--- src/rtl/game_pkg.sv ---
// Shared board types and constants for the game-state datapath.
package game_pkg;

    localparam int unsigned TILE_W    = 12;
    localparam int unsigned GRID_N    = 4;
    localparam int unsigned WIN_VALUE = 2048;

    localparam int unsigned IDX_W = $clog2(GRID_N);
    // Must hold GRID_N*GRID_N itself, not just GRID_N*GRID_N-1.
    localparam int unsigned CNT_W = $clog2(GRID_N * GRID_N + 1);

    typedef logic [TILE_W-1:0] tile_t;
    typedef tile_t [GRID_N-1:0][GRID_N-1:0] board_t;
    typedef logic [IDX_W-1:0] idx_t;
    typedef logic [CNT_W-1:0] cnt_t;

    typedef enum logic [1:0] {IDLE, SCAN, DONE} scan_state_t;

    localparam tile_t WIN_TILE = tile_t'(WIN_VALUE);

endpackage

--- src/rtl/tile_stats_acc.sv ---
// Running empty-cell count and unsigned maximum over a stream of tiles.
module tile_stats_acc
    import game_pkg::*;
(
    input  logic              clk,
    input  logic              rst,
    input  logic              clear,
    input  logic              en,
    input  logic [TILE_W-1:0] tile,
    output logic [CNT_W-1:0]  count,
    output logic [TILE_W-1:0] max_val
);

    always_ff @(posedge clk or negedge rst) begin
        if (!rst) begin
            count   <= '0;
            max_val <= '0;
        end else if (clear) begin
            count   <= '0;
            max_val <= '0;
        end else if (en) begin
            if (tile == '0) begin
                count <= count + cnt_t'(1);
            end
            if (tile > max_val) begin
                max_val <= tile;
            end
        end
    end

endmodule

--- src/rtl/matrix_scanner.sv ---
// Snapshots the board on start and streams its tiles row-major over valid/ready,
// publishing empty count, max tile and win once the last tile is accepted.
module matrix_scanner
    import game_pkg::*;
(
    input  logic                                   clk,
    input  logic                                   rst,
    input  logic                                   start,
    input  logic [GRID_N-1:0][GRID_N-1:0][TILE_W-1:0] matrix_in,
    output logic                                   tile_valid,
    input  logic                                   tile_ready,
    output logic [TILE_W-1:0]                      tile_value,
    output logic [IDX_W-1:0]                       tile_row,
    output logic [IDX_W-1:0]                       tile_col,
    output logic                                   tile_last,
    output logic                                   busy,
    output logic                                   done,
    output logic [CNT_W-1:0]                       empty_count,
    output logic [TILE_W-1:0]                      max_tile,
    output logic                                   win
);

    scan_state_t state_q;
    board_t      snap_q;
    idx_t        row_q;
    idx_t        col_q;
    cnt_t        empty_hold_q;
    tile_t       max_hold_q;

    cnt_t  run_count;
    tile_t run_max;
    logic  acc_clear;
    logic  handshake;

    assign tile_valid = (state_q == SCAN);
    assign busy       = (state_q != IDLE);
    assign done       = (state_q == DONE);
    assign tile_row   = row_q;
    assign tile_col   = col_q;
    assign tile_value = tile_valid ? snap_q[row_q][col_q] : '0;
    assign tile_last  = tile_valid && (row_q == idx_t'(GRID_N - 1))
                                   && (col_q == idx_t'(GRID_N - 1));
    assign handshake  = tile_valid && tile_ready;
    assign acc_clear  = (state_q == IDLE) && start;

    // In DONE the accumulator already includes the last tile, so the stats are
    // shown straight from it and latched for display until the next scan ends.
    assign empty_count = done ? run_count : empty_hold_q;
    assign max_tile    = done ? run_max : max_hold_q;
    assign win         = (max_tile == WIN_TILE);

    tile_stats_acc u_stats (
        .clk     (clk),
        .rst     (rst),
        .clear   (acc_clear),
        .en      (handshake),
        .tile    (tile_value),
        .count   (run_count),
        .max_val (run_max)
    );

    always_ff @(posedge clk or negedge rst) begin
        if (!rst) begin
            state_q      <= IDLE;
            snap_q       <= '0;
            row_q        <= '0;
            col_q        <= '0;
            empty_hold_q <= '0;
            max_hold_q   <= '0;
        end else begin
            unique case (state_q)
                IDLE: begin
                    if (start) begin
                        snap_q  <= matrix_in;
                        row_q   <= '0;
                        col_q   <= '0;
                        state_q <= SCAN;
                    end
                end
                SCAN: begin
                    if (tile_ready) begin
                        if (col_q == idx_t'(GRID_N - 1)) begin
                            col_q <= '0;
                            row_q <= row_q + idx_t'(1);
                        end else begin
                            col_q <= col_q + idx_t'(1);
                        end
                        if (tile_last) begin
                            state_q <= DONE;
                        end
                    end
                end
                DONE: begin
                    empty_hold_q <= run_count;
                    max_hold_q   <= run_max;
                    state_q      <= IDLE;
                end
                default: state_q <= IDLE;
            endcase
        end
    end

endmodule

--- config.mk ---
export PLATFORM = asap7
export DESIGN_NAME = matrix_scanner
export DESIGN_NICKNAME = d
export VERILOG_FILES = /design/src/rtl/game_pkg.sv /design/src/rtl/tile_stats_acc.sv /design/src/rtl/matrix_scanner.sv
export SDC_FILE = /design/constraint.sdc
export NUM_CORES = 1
export LEC_CHECK = 0
export BUFFER_PORTS_ARGS = -buffer_cell BUFx2_ASAP7_75t_R
export CORE_AREA = 1.5 1.5 19.7 19.9
export CORNER = WC
export DETAILED_ROUTE_END_ITERATION = 7
export DIE_AREA = 0 0 21.2 21.4
export PLACE_DENSITY_LB_ADDON = 0.2
export REMOVE_ABC_BUFFERS = 1
export SYNTH_ARGS = -nofsm -noshare
export SYNTH_HDL_FRONTEND = slang
export SYNTH_HIERARCHICAL = 1
export SYNTH_MINIMUM_KEEP_SIZE = 0
export SYNTH_SLANG_ARGS = --single-unit
--- constraint.sdc ---
# times in ps, capacitances in fF
create_clock -name clk -period 790 [get_ports clk]
set_input_delay 39.5 -clock clk [delete_from_list [all_inputs] [get_ports clk]]
set_output_delay 39.5 -clock clk [all_outputs]
set_load 1 [all_outputs]
# Yosys cells after proc, flatten, opt, wreduce, memory -nomap -nowiden
# Cells that the tools add are included.
[word_totals]
output_inout_bits = 38
in_bits = 196
reg_bits = 232
word_cells = 79
[op_classes]
reduce_logical = 17
n_addsub = 3
n_mux = 24
n_lt_le_gt_ge = 3
eq_ne = 9
[op_table]
columns = ["operator", "n"]
rows = [
  ["$bmux W48 S2", 1],
  ["$mux W12", 6],
  ["$mux W48", 1],
  ["$bmux W12 S2", 1],
  ["$mux W5", 4],
  ["$mux W2", 8],
  ["$eq A12 B12 Y1 const B", 1],
  ["$gt A12 B12 Y1", 1],
  ["$logic_not A12 Y1", 1],
  ["$pmux W2 S2", 3],
  ["$reduce_bool A2 Y1", 5],
  ["$eq A2 B2 Y1 const B", 3],
  ["$lt A2 B3 Y1 const B", 2],
  ["$ne A2 B1 Y1 const B", 3],
  ["$reduce_and A2 Y1", 3],
  ["$reduce_and A3 Y1", 2],
  ["$add A5 B1 Y5 const B", 1],
  ["$add A2 B1 Y2 const B", 2],
  ["$logic_and A1 B1 Y1", 4],
  ["$reduce_and A4 Y1", 1],
  ["$eq A2 B1 Y1 const B", 1],
  ["$logic_not A2 Y1", 1],
  ["$ne A2 B2 Y1 const B", 1],
]

# Longest topological paths before layout
# Gate-level depths: netlist of run 1.
[depth]
depth_word = 9
mapped_depth = 14
depth_no_buf = 11

# Hierarchy
# Netlist of run 1, hierarchy kept.
[modules_own_cells]
columns = ["mod", "area_each_um2", "seq_area_each_um2", "instances", "cells_per_inst"]
rows = [
  ["matrix_scanner", 161.124, 81.502, 1, 1057],
  ["tile_stats_acc", 17.161, 6.444, 1, 132],
]

# Worst setup path after synthesis of run 1
# No wires, ideal clock.
[synth_path]
kind = "register -> register"
start = "reg row_q[0] (netlist: tile_row[0])"
end = "reg u_stats.count[4]"
period_less_slack_ps = 741.7
t_required_ps = 753.9
path_stages_with_launch = 13
t_arrival_ps = 705.6
slack_ps = 48.3
path_buffers = 2
setup_ps = 36.1
path_cell_list = "DFFASRHQNx1 > BUFx3 > BUFx4f > NAND2x1 > OA211x2 > OR4x1 > AO22x1 > OR4x1 > OR5x1 > OR3x1 > OR2x2 > OR4x1 > NAND2x1"
[synth_between]
elab_chain_len = 8
[synth_lines]
columns = ["item", "line", "source"]
rows = [
  ["from (decl)", "matrix_scanner.sv:25", "idx_t row_q;"],
  ["from (signal assigned)", "matrix_scanner.sv:84", "row_q <= row_q + idx_t'(1);"],
  ["$bmux W48 S2", "matrix_scanner.sv:40", "assign tile_value = tile_valid ? snap_q[row_q][col_q] : '0;"],
  ["$mux W48 (not written as such)", "matrix_scanner.sv:40", ""],
  ["$bmux W12 S2", "matrix_scanner.sv:40", ""],
  ["$mux W12 (not written as such)", "matrix_scanner.sv:40", ""],
  ["$mux W12", "matrix_scanner.sv:40", ""],
  ["via tile_value[11]", "matrix_scanner.sv:12", "output logic [TILE_W-1:0] tile_value,"],
  ["$logic_not A12 Y1", "tile_stats_acc.sv:22", "if (tile == '0) begin"],
  ["$reduce_bool A2 Y1 (no line)", "--", ""],
  ["$reduce_and A2 Y1 (no line)", "--", ""],
  ["to (signal assigned)", "tile_stats_acc.sv:23", "count <= count + cnt_t'(1);"],
  ["to (decl)", "tile_stats_acc.sv:10", "output logic [CNT_W-1:0] count,"],
]
# The timed path passes the listed nets, and every way through them passes these cells. The select of a mux whose other input is x is not followed.
# A chain may end at the register's enable or synchronous reset.

# Worst setup path in the final report of run 1
[layout_path]
start = "reg col_q[0] (netlist: tile_col[0])"
end = "reg u_stats.count[4]"
[layout_between]
elab_chain_len = 6
[layout_lines]
columns = ["item", "line", "source"]
rows = [
  ["from (decl)", "matrix_scanner.sv:26", "idx_t col_q;"],
  ["from (signal assigned)", "matrix_scanner.sv:86", "col_q <= col_q + idx_t'(1);"],
  ["$bmux W12 S2", "matrix_scanner.sv:40", ""],
  ["$mux W12 (not written as such)", "matrix_scanner.sv:40", ""],
  ["$mux W12", "matrix_scanner.sv:40", ""],
  ["$logic_not A12 Y1", "tile_stats_acc.sv:22", ""],
  ["$reduce_bool A2 Y1 (no line)", "--", ""],
  ["$reduce_and A2 Y1 (no line)", "--", ""],
]
# No other way between the ends. The select of a mux whose other input is x is not followed.

==> results, run 1 <==
- The flow ran to the end, and the final reports show no timing, DRC or antenna violations.
- The required time of the critical path is 908 ps.
- The number of global-route vias before repair is 13832.
- Net switching is around a third of the power.
- The summed instance area of the synthesized netlist is 178.3 um2.
- After detailed routing, the number of vias per cell comes to 6.707.
- The total placed instance area is 203.8 um2.
- The post-route DRC violation count is 0.
- The highest cell delay on the worst timing path is about 130 ps.
- The die boundary width is 21.20 um.
- Combinational logic burns 53.8% of the power.
- The maximum frequency from static timing analysis is 1.283 GHz.
- The total count of hold-check failures in the final report is 0.
- In the final layout, flip-flops and latches occupy 87.95 um2.
- The cell count after placement is 1738.
- The smallest clock period supported by the final layout is computed as a little under 800 ps.
- The synthesized design spends more area on one cell type than any other, namely DFFASRHQNx1.
- The cell repeated most along the worst path is OR4x1.
- The first global-routing pass estimated 7.059 mm of wire.
- The most common cell in the netlist is DFFASRHQNx1.
- In this run the tightest slew margin relative to its limit is 17.04%.
- By count the netlist is led by DFFASRHQNx1 (232), NOR2x1 (156), AO21x1 (154), AO21x2 (100), AND2x2 (99).
- The static leakage is 2715 nW.
- The signal on the critical path passes through INVx3 -> AND2x6 -> OA211x2 -> OR4x1 -> AO22x1 -> OR4x1 -> OR5x1 -> OR3x1 -> OR2x2 -> OR4x1 -> NAND2x1.
- For the pin with the worst max-slew slack, the measured transition is 265.5 ps.
- Yosys attributes the largest share of cell area to DFFASRHQNx1 (49%), NOR2x1 (7.7%), AO21x1 (7.6%).
- Across the VDD grid, the largest voltage drop is between 2 and 2.5 mV.
- Setup violations remaining at the end of the flow were counted as 0.
- The finished cells cover 264.4 um2.
- Across all setup checks in the final design, the least slack found is 10.53 ps.
- The first detailed-routing pass ran for 4 iterations.
- The number of library cell types mapped by synthesis is 38.
- The worst-case clock skew is 11.74 ps.
- The share of power burned in the clock network is 13.6%.
- The total routed wirelength is 5.396 mm.
- The number of vias after detailed routing is 16868.
- Clock tree synthesis inserted a total of 29 buffers.
- After detailed routing, the wire length on M2 is between 1.5 and 2 mm.
- Entering global routing, the biggest net connects 86 pins.
- Excluding fillers, the count of instances in the completed layout stands at 2515.
- The half-perimeter wire length after detailed placement is 2.926 mm.
- At the end of the flow the core is filled with cells to 80.55%.
- After layout, the design draws a total of 1.680 mW.
- Routability-driven placement finished with a final weighted congestion of a little under 0.6.
- The Yosys step of the flow raised 33 warnings.
- The accumulated negative setup slack is 0 ps.
- The area growth from synthesis to layout is 48.30%.
- The share of final-layout standard cells stronger than drive strength 1 is 56.99%.
- The biggest fanout along the worst timing path is 24.
- The floorplan has 67 rows.
- The worst setup path is launched from a flop.
- between 200 and 250 I/O pins were placed.
- For this run the aggregate overflow at the end of global routing stands at 0.
- The tree is rooted in a BUFx4.
- TritonCTS built the clock tree.
- Among all flip-flop cells after synthesis, the most frequent one is DFFASRHQNx1.
- The wire length on M4 is between 600 and 700 um.
- The fraction of post-synthesis cell area in the top cell type by area is 49.33%.
- In this run the standard cell core region covers 328.2 um2.
- The post-synthesis sequential area ratio is 49.33%.
- Summed over all nets, the switching power comes to roughly 0.58 mW.
- The smallest hold slack is 4.080 ps.
- The die covers 453.7 um2.
- The first-iteration detailed-routing DRC count is approximately 500.
- Dividing the final minimum period by the clock period gives between 90% and 100%.
- The number of buffers inserted by port buffering is 233.
- The path type of the worst setup path is reg2reg.
- The clock reaches the later pin of the worst-skew pair after roughly 150 ps.
- The classification of the worst-slack hold path is in2reg.
- Sequential cells account for 32.6% of the total power.
- The die height is 21.40 um.
- After filler insertion, the fill cell instance count of the layout stands at 1387.
- The total clock sinks is 232.
- The number of synthesized register bits is 232.
- The effective utilization at floorplan is 54.32%.
- The maximum number of buffers from clock root to sink is 3.
- The number of levels the H-tree was split into is 1.
- STA classifies the critical path endpoint as a flop.
- The critical path arrival is 897 ps.
- Counting flops with an async set or reset pin after synthesis yields a share of 100.0%.
- Timing analysis after detailed placement gives a worst setup slack of 13.73 ps.
- The average cell area after synthesis is roughly 0.15 um2.
- The combined global-route utilization of all metal layers is 11.76%.
- The M3 wirelength from detailed routing is 2.860 mm.
- The detail route stage leaves a number of antenna-violating nets equal to 0.
- 0 antenna diodes ended up in the layout.
- The gate count after technology mapping is 1189.
- The per-cell routed wire length is ~2.1 um.
- The count of final max-slew check failures was 0.
- The multi-input logic area is 76.94 um2.
- The internal power contribution is 1.096 mW.
- The slowest library cell on the worst path is DFFASRHQNx1.
- The total number of nets in the final design is 2559.
- The max capacitance violation total is 0.
- Dividing total power by cell area gives a power density of about 6400 nW/um2.
- The clock transition at the register clock pins on the worst setup and hold paths after CTS is 24 ps.
## path summary, 6_finish.rpt
| check | start | endpoint | slack (ps) | depth (start not counted) |
|---|---|---|---|---|
| min | matrix_in[125] | snap_q[125]$_DFFE_PN0P_ | 4 | 5 |
| max in group asynchronous | rst | snap_q[183]$_DFFE_PN0P_ | 672 | 5 |
| max reg2reg | tile_col[0]$_DFFE_PN0P_ | u_stats/count[4]$_DFFE_PN0P_ | 11 | 11 |
| max | tile_col[0]$_DFFE_PN0P_ | u_stats/count[4]$_DFFE_PN0P_ | 11 | 11 |
| min in group asynchronous | rst | snap_q[144]$_DFFE_PN0P_ | 12 | 5 |
| min reg2reg | empty_hold_q[2]$_DFF_PN0_ | empty_hold_q[2]$_DFF_PN0_ | 100 | 2 |
## metal layers
layer  vias to the layer above  track usage, %  part of all wire (%)
M1                        6123               -                     -
M2                        8958           26.23                    30
M3                        1531           24.76                    53
M4                         245           2.696                    12
M5                           7           3.684                   5.1
M6                           4               0                 0.056
M7                           -               0                 0.056
## what timing repair did
| item | in CTS | in global routing |
|---|---|---|
| setup buffers | 0 | 2 |
| endpoints found under the hold margin | 279 | 197 |
| hold buffers | 358 | 368 |
| endpoints found under the setup margin | 0 | 14 |
## power by group through the flow
stage	clock (mW)	sequential, mW	combinational, mW
after floorplan	0	0.554	0.599
after global placement	0	0.545	0.730
after detailed placement	0	0.546	0.737
after CTS	0.227	0.542	0.831
after global routing	0.236	0.554	0.936
final	0.228	0.548	0.904
## registers in the layout, indices dropped and copies added, names as in the netlist
| register | count |
|---|---|
| empty_hold_q | 5 |
| max_hold_q | 12 |
| snap_q | 192 |
| state_q | 2 |
| tile_col | 2 |
| tile_row | 2 |
| u_stats/count | 5 |
| u_stats/max_val | 12 |
## placed cells by master, fill, tap and decap left out, types with 5 or more instances in the layout
master       instances
OR2x2                6
AO22x1              19
OA21x2              23
DFFASRHQNx1        232
BUFx3                7
BUFx5                7
INVx1               78
AO22x2               8
AOI221x1            12
BUFx8               35
OA211x2             52
XOR2x2               5
AO21x1             154
BUFx2              987
NAND2x1             77
AND4x1              16
BUFx6f               7
OR3x1                5
OR4x1               20
TIEHIx1            232
AO21x2             100
NOR2x1             156
AND3x1               8
AND2x2              98
## final cells by class
type / instances / share of cell area [%]
sequential: 232 / 33.26
clock inverter: 1 / 0.02757
clock buffer: 48 / 2.680
multi-input combinational: 785 / 29.10
tie: 232 / 3.838
timing repair buffer: 999 / 27.97
inverter: 84 / 1.643
tap: 134 / 1.478
## critical path, delay by kind of cell (launching register included)
family / cells / cell delay [ps]
simple gates: 8 / 462
flops: 1 / 126
compound gates: 2 / 121
buf+inv: 1 / 33
## kinds of logic after synthesis
logic type / Yosys count / synth area share, %
other: 2 / 0.04907
flip-flops: 232 / 49.33
XOR/XNOR: 8 / 0.7197
AO/OA/AOI/OAI: 381 / 22.44
buffers and inverters: 170 / 7.573
AND/OR/NAND/NOR: 396 / 19.89
Note: power is estimated with default switching activity, not from simulation.
==> inputs of run 2 (changes only) <==
Settings changed: CORE_AREA 1.5 1.5 19.7 19.9 to 1.5 1.5 19.2 19.4, DIE_AREA 0 0 21.2 21.4 to 0 0 20.7 20.9, PLACE_DENSITY from default to 0.82, PLACE_DENSITY_LB_ADDON 0.2 to default.
==> run 2 against run 1 <==
Critical path depth grew 1. Cell count shrank 1.5%. Register-to-register slack lost 10 ps. Combinational power grew 2.2%. Setup slack lost 10 ps. Sequential power is essentially flat. Clock skew grew 3.3 ps. Fmax shrank 1.3%. Via count grew 1.9%. Largest power group unchanged.
==> results, run 2 (same netlist as run 1, synthesis figures left out) <==
- The run finished with clean final reports.
- The number of vias per cell is 6.938 (+3.4%).
- STA classifies the critical path startpoint as a flop.
- The post-route DRC violation count is 0 (unchanged).
- The worst setup path is captured at a flop.
- The net switching component of the power came to 0.6074 mW (+4.5%).
- The number of rows in the core area is 65 (-3.0%).
- The power share of the sequential group is 32.0% (-0.6 points).
- Leaving out fill and tap cells, the most frequent cells in the layout are BUFx2 (950), DFFASRHQNx1 (232), TIEHIx1 (232), NOR2x1 (156), AO21x1 (154).
- The biggest fanout along the worst timing path is 34 (+42%).
- The layout overhead on the synthesized area is 47.13%.
- The critical path in this run is classified as reg2reg.
- The power after layout came to 1.721 mW (+2.5%).
- The library cell used most frequently in the layout, excluding fill and tap cells, is BUFx2.
- The final setup violation count is 0 (unchanged).
- The number of diodes came to 0 (unchanged).
- The final worst-path cycle share is 99.97% (+1.3 points).
- The transition time of the tightest slew-check pin was 256.1 ps (-9.346 ps).
- The maximum number of pins on one net before global-route repair is 90 (+4.7%).
- The antenna violation net count after detailed routing came to 0 (unchanged).
- The die height is 20.90 um (-2.3%).
- The cell sitting at the root of the clock tree is a BUFx4.
- The internal power contribution came to 1.111 mW (+1.4%).
- The combined global-route utilization of all metal layers is 12.65% (+0.89 points).
- The required time of the critical path was 904 ps (-4 ps).
- The top-level I/O count came to 234 (unchanged).
- The effective utilization at floorplan is 57.53% (+3.2 points).
- The total clock sinks is 232 (unchanged).
- The post-route minimum period is 789.7 ps (+10.26 ps).
- The share of final-layout standard cells stronger than drive strength 1 is 56.37% (-0.62 points).
- The total count of hold-check failures in the final report is 0 (unchanged).
- In the final layout, the registers with the most flip-flops are snap_q x192, max_hold_q x12, u_stats/max_val x12.
- The accumulated negative setup slack is 0 ps (unchanged).
- The maximum number of buffers from clock root to sink is 3 (unchanged).
- The full die area is 432.6 um2 (-4.6%).
- The maximum frequency from static timing analysis came to 1.266 GHz (-1.3%).
- The switching power share of the total is 35.29% (+0.70 points).
- The number of global-route vias before repair is 14193 (+2.6%).
- The total routed wirelength is 5.856 mm (+8.5%).
- The number of flip-flops under the largest register name is 192 (unchanged).
- The first-iteration detailed-routing DRC count is 473 (-6.3%).
- The fill cell total of the finished layout is 1031 (-26%).
- The total grt overflow is 0 (unchanged).
- The share of power burned in the clock network is 14.3% (+0.7 points).
- The number of vias after detailed routing is 17186 (+1.9%).
- The per-cell routed wire length was 2.364 um (+10%).
- The maximum vdd ir drop came to 2.266 mV (+6.0%).
- The classification of the worst-slack hold path is in2reg.
- The routability congestion estimate from global placement was 0.6321 (+6.2%).
- The max capacitance violation total is 0 (unchanged).
- The die boundary width is 20.70 um (-2.4%).
- The clock latency on the worst-skew pair is 153 ps (+2 ps).
- Ranked by flip-flop count, first place goes to snap_q.
- The worst-case clock skew is 15.04 ps (+3.301 ps).
- The fraction of the core area covered by cells at the end of the flow is 84.64% (+4.1 points).
- The TritonCTS clock tree is built.
- The first-pass iteration count of the detailed router came to 4 (unchanged).
- The wire length of the first global-routing pass is 7.154 mm (+1.3%).
- The number of buffers inserted by port buffering is 233 (unchanged).
- The total power per unit cell area is 6563 nW/um2 (+3.3%).
- The worst slew margin relative to its limit is 19.96% (+2.9 points).
- The static leakage is 2692 nW (-0.85%).
- The number of levels the H-tree was split into is 1 (unchanged).
- The half-perimeter wire length after detailed placement is 2.895 mm (-1.0%).
- The critical path arrival was 904 ps (+7 ps).
- The total clock buffers created by CTS is 29 (unchanged).
- The clock transition at the register clock pins on the worst setup and hold paths after CTS is 24 ps (about the same).
- The count of final max-slew check failures came to 0 (unchanged).
- The area of the core region is 309.9 um2 (-5.6%).
- The smallest hold slack is 5.277 ps (+1.197 ps).
- The total number of nets in the final design is 2523 (-1.4%).
- The combinational cell fraction of total power is 53.7% (about the same).
run 2: changes by cell type in the layout (fill, tap and decap cells not counted), sizes merged:
cell and delta:
BUF -34
run 2: power by group through the flow:
stage          clock network [mW]  logic (mW)  registers (mW)
3_5_place_dp                    0       0.736           0.547
2_1_floorplan                   0       0.599           0.554
4_1_cts                     0.240       0.834           0.542
3_3_place_gp                    0       0.728           0.545
5_1_grt                     0.253       0.951           0.555
6_report                    0.247       0.924           0.551
run 2: final cells by class:
type	count	area [um2]	share of cell area [%]
Sequential cell	232	87.95	33.53
Multi-Input combinational cell	785	76.88	29.31
Timing Repair Buffer	963	71.43	27.23
Tie cell	232	10.15	3.869
Clock buffer	50	7.727	2.946
Inverter	84	4.316	1.645
Tap cell	130	3.791	1.445
Clock inverter	1	0.07290	0.02779
run 2: per-stage QoR:
step                      cell area [um2]  worst slack, ps  cells
final                               262.3           0.2645   2477
after CTS                           238.0            9.415   2146
after detailed placement            203.7           -8.047   1735
after global routing                262.3           -10.58   2477
after floorplan                     178.7            -1123   1333
after global placement              203.7            9.268   1735
run 2: what timing repair did:
action | in CTS | in global routing
pin swaps | 0 | 0
hold buffers | 358 | 329
setup endpoints to repair | 13 | 14
setup buffers | 2 | 2
endpoints found under the hold margin | 274 | 171
run 2: critical path: stages (launching register included):
cell,delay (ps)
DFFASRHQNx1,100
BUFx6f,47
BUFx10,50
NAND2x1,19
OA211x2,58
OR4x1,66
AO22x2,56
OR4x1,59
OR5x1,90
OR3x1,62
OR2x2,49
OR4x1,65
NAND2x1,20
run 2: worst paths after layout:
path	cells after the start	from	end	slack (ps)
setup / recovery	12	tile_row[0]$_DFFE_PN0P_	u_stats/count[4]$_DFFE_PN0P_	0.3
hold / removal	5	matrix_in[121]	snap_q[121]$_DFFE_PN0P_	5
setup reg to reg	12	tile_row[0]$_DFFE_PN0P_	u_stats/count[4]$_DFFE_PN0P_	0.3
hold reg to reg	2	empty_hold_q[2]$_DFF_PN0_	empty_hold_q[2]$_DFF_PN0_	100
max in group asynchronous	5	rst	snap_q[114]$_DFFE_PN0P_	688
min in group asynchronous	5	rst	snap_q[96]$_DFFE_PN0P_	16
run 2: per-layer routing:
layer  up-vias  routed length (um)  track usage [%]  part of all wire (%)
M5          12                 404            4.589                   6.9
M6          10                   1                0                 0.017
M1        6053                   -                -                     -
M3        1839                3117            27.82                    53
M7           -                  18           0.1966                  0.31
M2        8931                1548            26.31                    26
M4         341                 765            2.744                    13
==> inputs of run 3 (changes only) <==
Settings changed: CORE_AREA 1.5 1.5 19.2 19.4 to 1.5 1.5 21.3 17.5, DIE_AREA 0 0 20.7 20.9 to 0 0 22.8 19.
==> run 3 against run 2 <==
Critical path depth decreased by 1. Core utilization rose by 0.75 points. Cell count up 1.0%. Critical endpoint unchanged. Largest power group unchanged.
==> results, run 3 (same netlist as run 1, synthesis figures left out) <==
- The register with the most flip-flops in the final layout is snap_q.
- The total count of hold-check failures in the final report is 0 (unchanged).
- The capture instance of the worst register-to-register path is u_stats/count[4]$_DFFE_PN0P_.
- The effective utilization at floorplan is 57.60% (+0.073 points).
- The worst setup path is captured at a flop.
- The total clock buffers created by CTS is 29 (unchanged).
- The slowest library cell on the worst path is DFFASRHQNx1.
- The largest registers in the layout are snap_q x192, max_hold_q x12, u_stats/max_val x12.
- The layout overhead on the synthesized area is 48.24%.
- The clock latency on the worst-skew pair came to 156 ps (+3 ps).
- STA classifies the critical path startpoint as a flop.
- The final worst-path cycle share was 99.38% (-0.59 points).
- Setup repair after global routing could not meet its margin everywhere.
- The cell repeated most along the worst path is OR4x1.
- The worst-case clock skew was 15.27 ps (+0.2338 ps).
- The routability congestion estimate from global placement is 0.5942 (-6.0%).
- The total clock sinks came to 232 (unchanged).
- The number of vias per cell was 6.993 (+0.79%).
- Leaving out fill and tap cells, the most frequent cell in the layout is BUFx2.
- The maximum frequency from static timing analysis is 1.274 GHz (+0.59%).
- Leaving out fill and tap cells, the most frequent cells in the layout are BUFx2 (999), DFFASRHQNx1 (232), TIEHIx1 (232), NOR2x1 (156), AO21x1 (154).
- The post-route DRC violation count is 0 (unchanged).
- The clock root buffer is BUFx4.
- The maximum number of pins on one net before global-route repair is 97 (+7.8%).
- The depth of the most critical reg-to-reg path is 11 (-1).
- The number of vias after detailed routing was 17503 (+1.8%).
- The highest cell delay on the worst timing path came to 121 ps (+21 ps).
- The per-cell routed wire length was 2.332 um (-1.3%).
- The smallest hold slack is 6.991 ps (+1.714 ps).
- The share of final-layout standard cells stronger than drive strength 1 was 57.06% (+0.69 points).
- The number of flip-flops under the largest register name was 192 (unchanged).
- The classification of the worst-slack hold path is in2async.
- The static leakage came to 2708 nW (+0.60%).
- The total number of nets in the final design came to 2562 (+1.5%).
- The accumulated negative setup slack is 0 ps (unchanged).
- The half-perimeter wire length after detailed placement is 2.931 mm (+1.2%).
- The required time of the critical path was 910 ps (+6 ps).
- The wire length of the first global-routing pass is 7.105 mm (-0.68%).
- The worst slew margin relative to its limit came to 8.535% (-11 points).
- The post-route worst setup slack is 4.923 ps (+4.658 ps).
- The area of the core region is 309.5 um2 (-0.13%).
- The post-route minimum period is 785.1 ps (-4.658 ps).
- The number of diodes is 0 (unchanged).
- The maximum vdd ir drop is 2.879 mV (+27%).
- The die height is 19 um (-9.1%).
- The first-pass iteration count of the detailed router is 4 (unchanged).
- The start point of the critical path is tile_col[0]$_DFFE_PN0P_.
- The TritonCTS clock tree is built.
- The register-to-register path setup slack came to 5 ps (+5 ps).
- The number of rows in the core area is 58 (-11%).
- The number of levels the H-tree was split into was 1 (unchanged).
- The full die area is 433.2 um2 (+0.13%).
- The antenna violation net count after detailed routing came to 0 (unchanged).
- The total grt overflow was 0 (unchanged).
- The max capacitance violation total is 0 (unchanged).
- The path type of the worst setup path is reg2reg.
- The top-level I/O count is 234 (unchanged).
- The number of buffers inserted by port buffering is 233 (unchanged).
- The power after layout is 1.702 mW (-1.1%).
- The critical path arrival is 905 ps (about the same).
- The worst setup timing slack at the placement stage came to -1.277 ps (+6.770 ps).
- The signal on the critical path passes through INVx3 -> AND2x4 -> OA211x2 -> OR4x1 -> AO22x2 -> OR4x1 -> OR5x1 -> OR3x1 -> OR2x2 -> OR4x1 -> NAND2x1.
- The total routed wirelength was 5.838 mm (-0.31%).
- The maximum number of buffers from clock root to sink is 3 (unchanged).
- The clock transition at the register clock pins on the worst setup and hold paths after CTS is 26 ps (+2 ps).
- The biggest fanout along the worst timing path is 24 (-29%).
- The combined global-route utilization of all metal layers was 12.41% (-0.24 points).
- The number of global-route vias before repair was 13650 (-3.8%).
- The total power per unit cell area is 6441 nW/um2 (-1.8%).
- The run finished with clean final reports.
- In this run the critical register-to-register path is launched from tile_col[0]$_DFFE_PN0P_.
- The first-iteration detailed-routing DRC count is 561 (+19%).
- The die boundary width is 22.80 um (+10%).
- The final setup violation count was 0 (unchanged).
- The transition time of the tightest slew-check pin was 292.7 ps (+36.55 ps).
- The count of final max-slew check failures came to 0 (unchanged).
==> run 3: cell types whose count changed in the layout (fill, tap and decap cells not counted), moves of 3 or more <==
| cell | before | now |
|---|---|---|
| BUFx5 | 3 | 0 |
| BUFx10 | 5 | 1 |
| BUFx3 | 7 | 3 |
| BUFx2 | 950 | 999 |
==> run 3: through the flow <==
step,instance area (um2),utilization [%],instances
finish,264.3,85.39,2503
global route,264.3,85.39,2503
CTS,236.6,76.46,2125
detailed placement,203.0,65.57,1718
global placement,203.0,65.57,1718
floorplan,178.7,-,1333
==> run 3: repair_timing <==
item / 4_1_cts / 5_1_grt
setup buffers: 0 / 1
hold buffers: 355 / 377
pin swaps: 0 / 1
hold endpoints to repair: 281 / 198
setup endpoints to repair: 1 / 14
==> run 3: worst max path at each step <==
stage | endpoint | slack (ps) | depth (start not counted)
after floorplan | u_stats/max_val[0]$_DFFE_PN0P_ | -1123 | 11
after global placement | u_stats/count[4]$_DFFE_PN0P_ | 8 | 10
after detailed placement | u_stats/count[4]$_DFFE_PN0P_ | -1 | 10
after CTS | u_stats/count[4]$_DFFE_PN0P_ | 3 | 11
after global routing | u_stats/count[4]$_DFFE_PN0P_ | -12 | 13
final | u_stats/count[4]$_DFFE_PN0P_ | 5 | 11
==> run 3: per-layer routing <==
layer	track usage (%)	routed length, um	up-vias
M1	-	-	6132
M2	28.31	1633	9083
M3	25.53	3008	1987
M4	3.525	884	297
M5	3.493	311	4
M6	0	0	0
M7	0	0	-
==> run 3: layout make-up <==
| cell class | instances | area, um2 |
|---|---|---|
| fill | 1060 | 45.21 |
| multi-input combinational | 785 | 76.82 |
| clock inverter | 3 | 0.4957 |
| tap | 116 | 3.383 |
| timing repair buffer | 1002 | 74.02 |
| clock buffer | 49 | 7.159 |
| tie | 232 | 10.15 |
| inverter | 84 | 4.316 |
| sequential | 232 | 87.95 |
==> run 3: power by group <==
part           internal, mW  total [mW]  switching [mW]
Sequential            0.451       0.553           0.102
Combinational         0.511       0.912           0.399
Clock                 0.133       0.237           0.104
==> run 3: critical path, delay by kind of cell (launching register included) <==
family	cells	cell delay, ps
buf+inv	1	31
compound gates	2	128
flops	1	121
simple gates	8	461
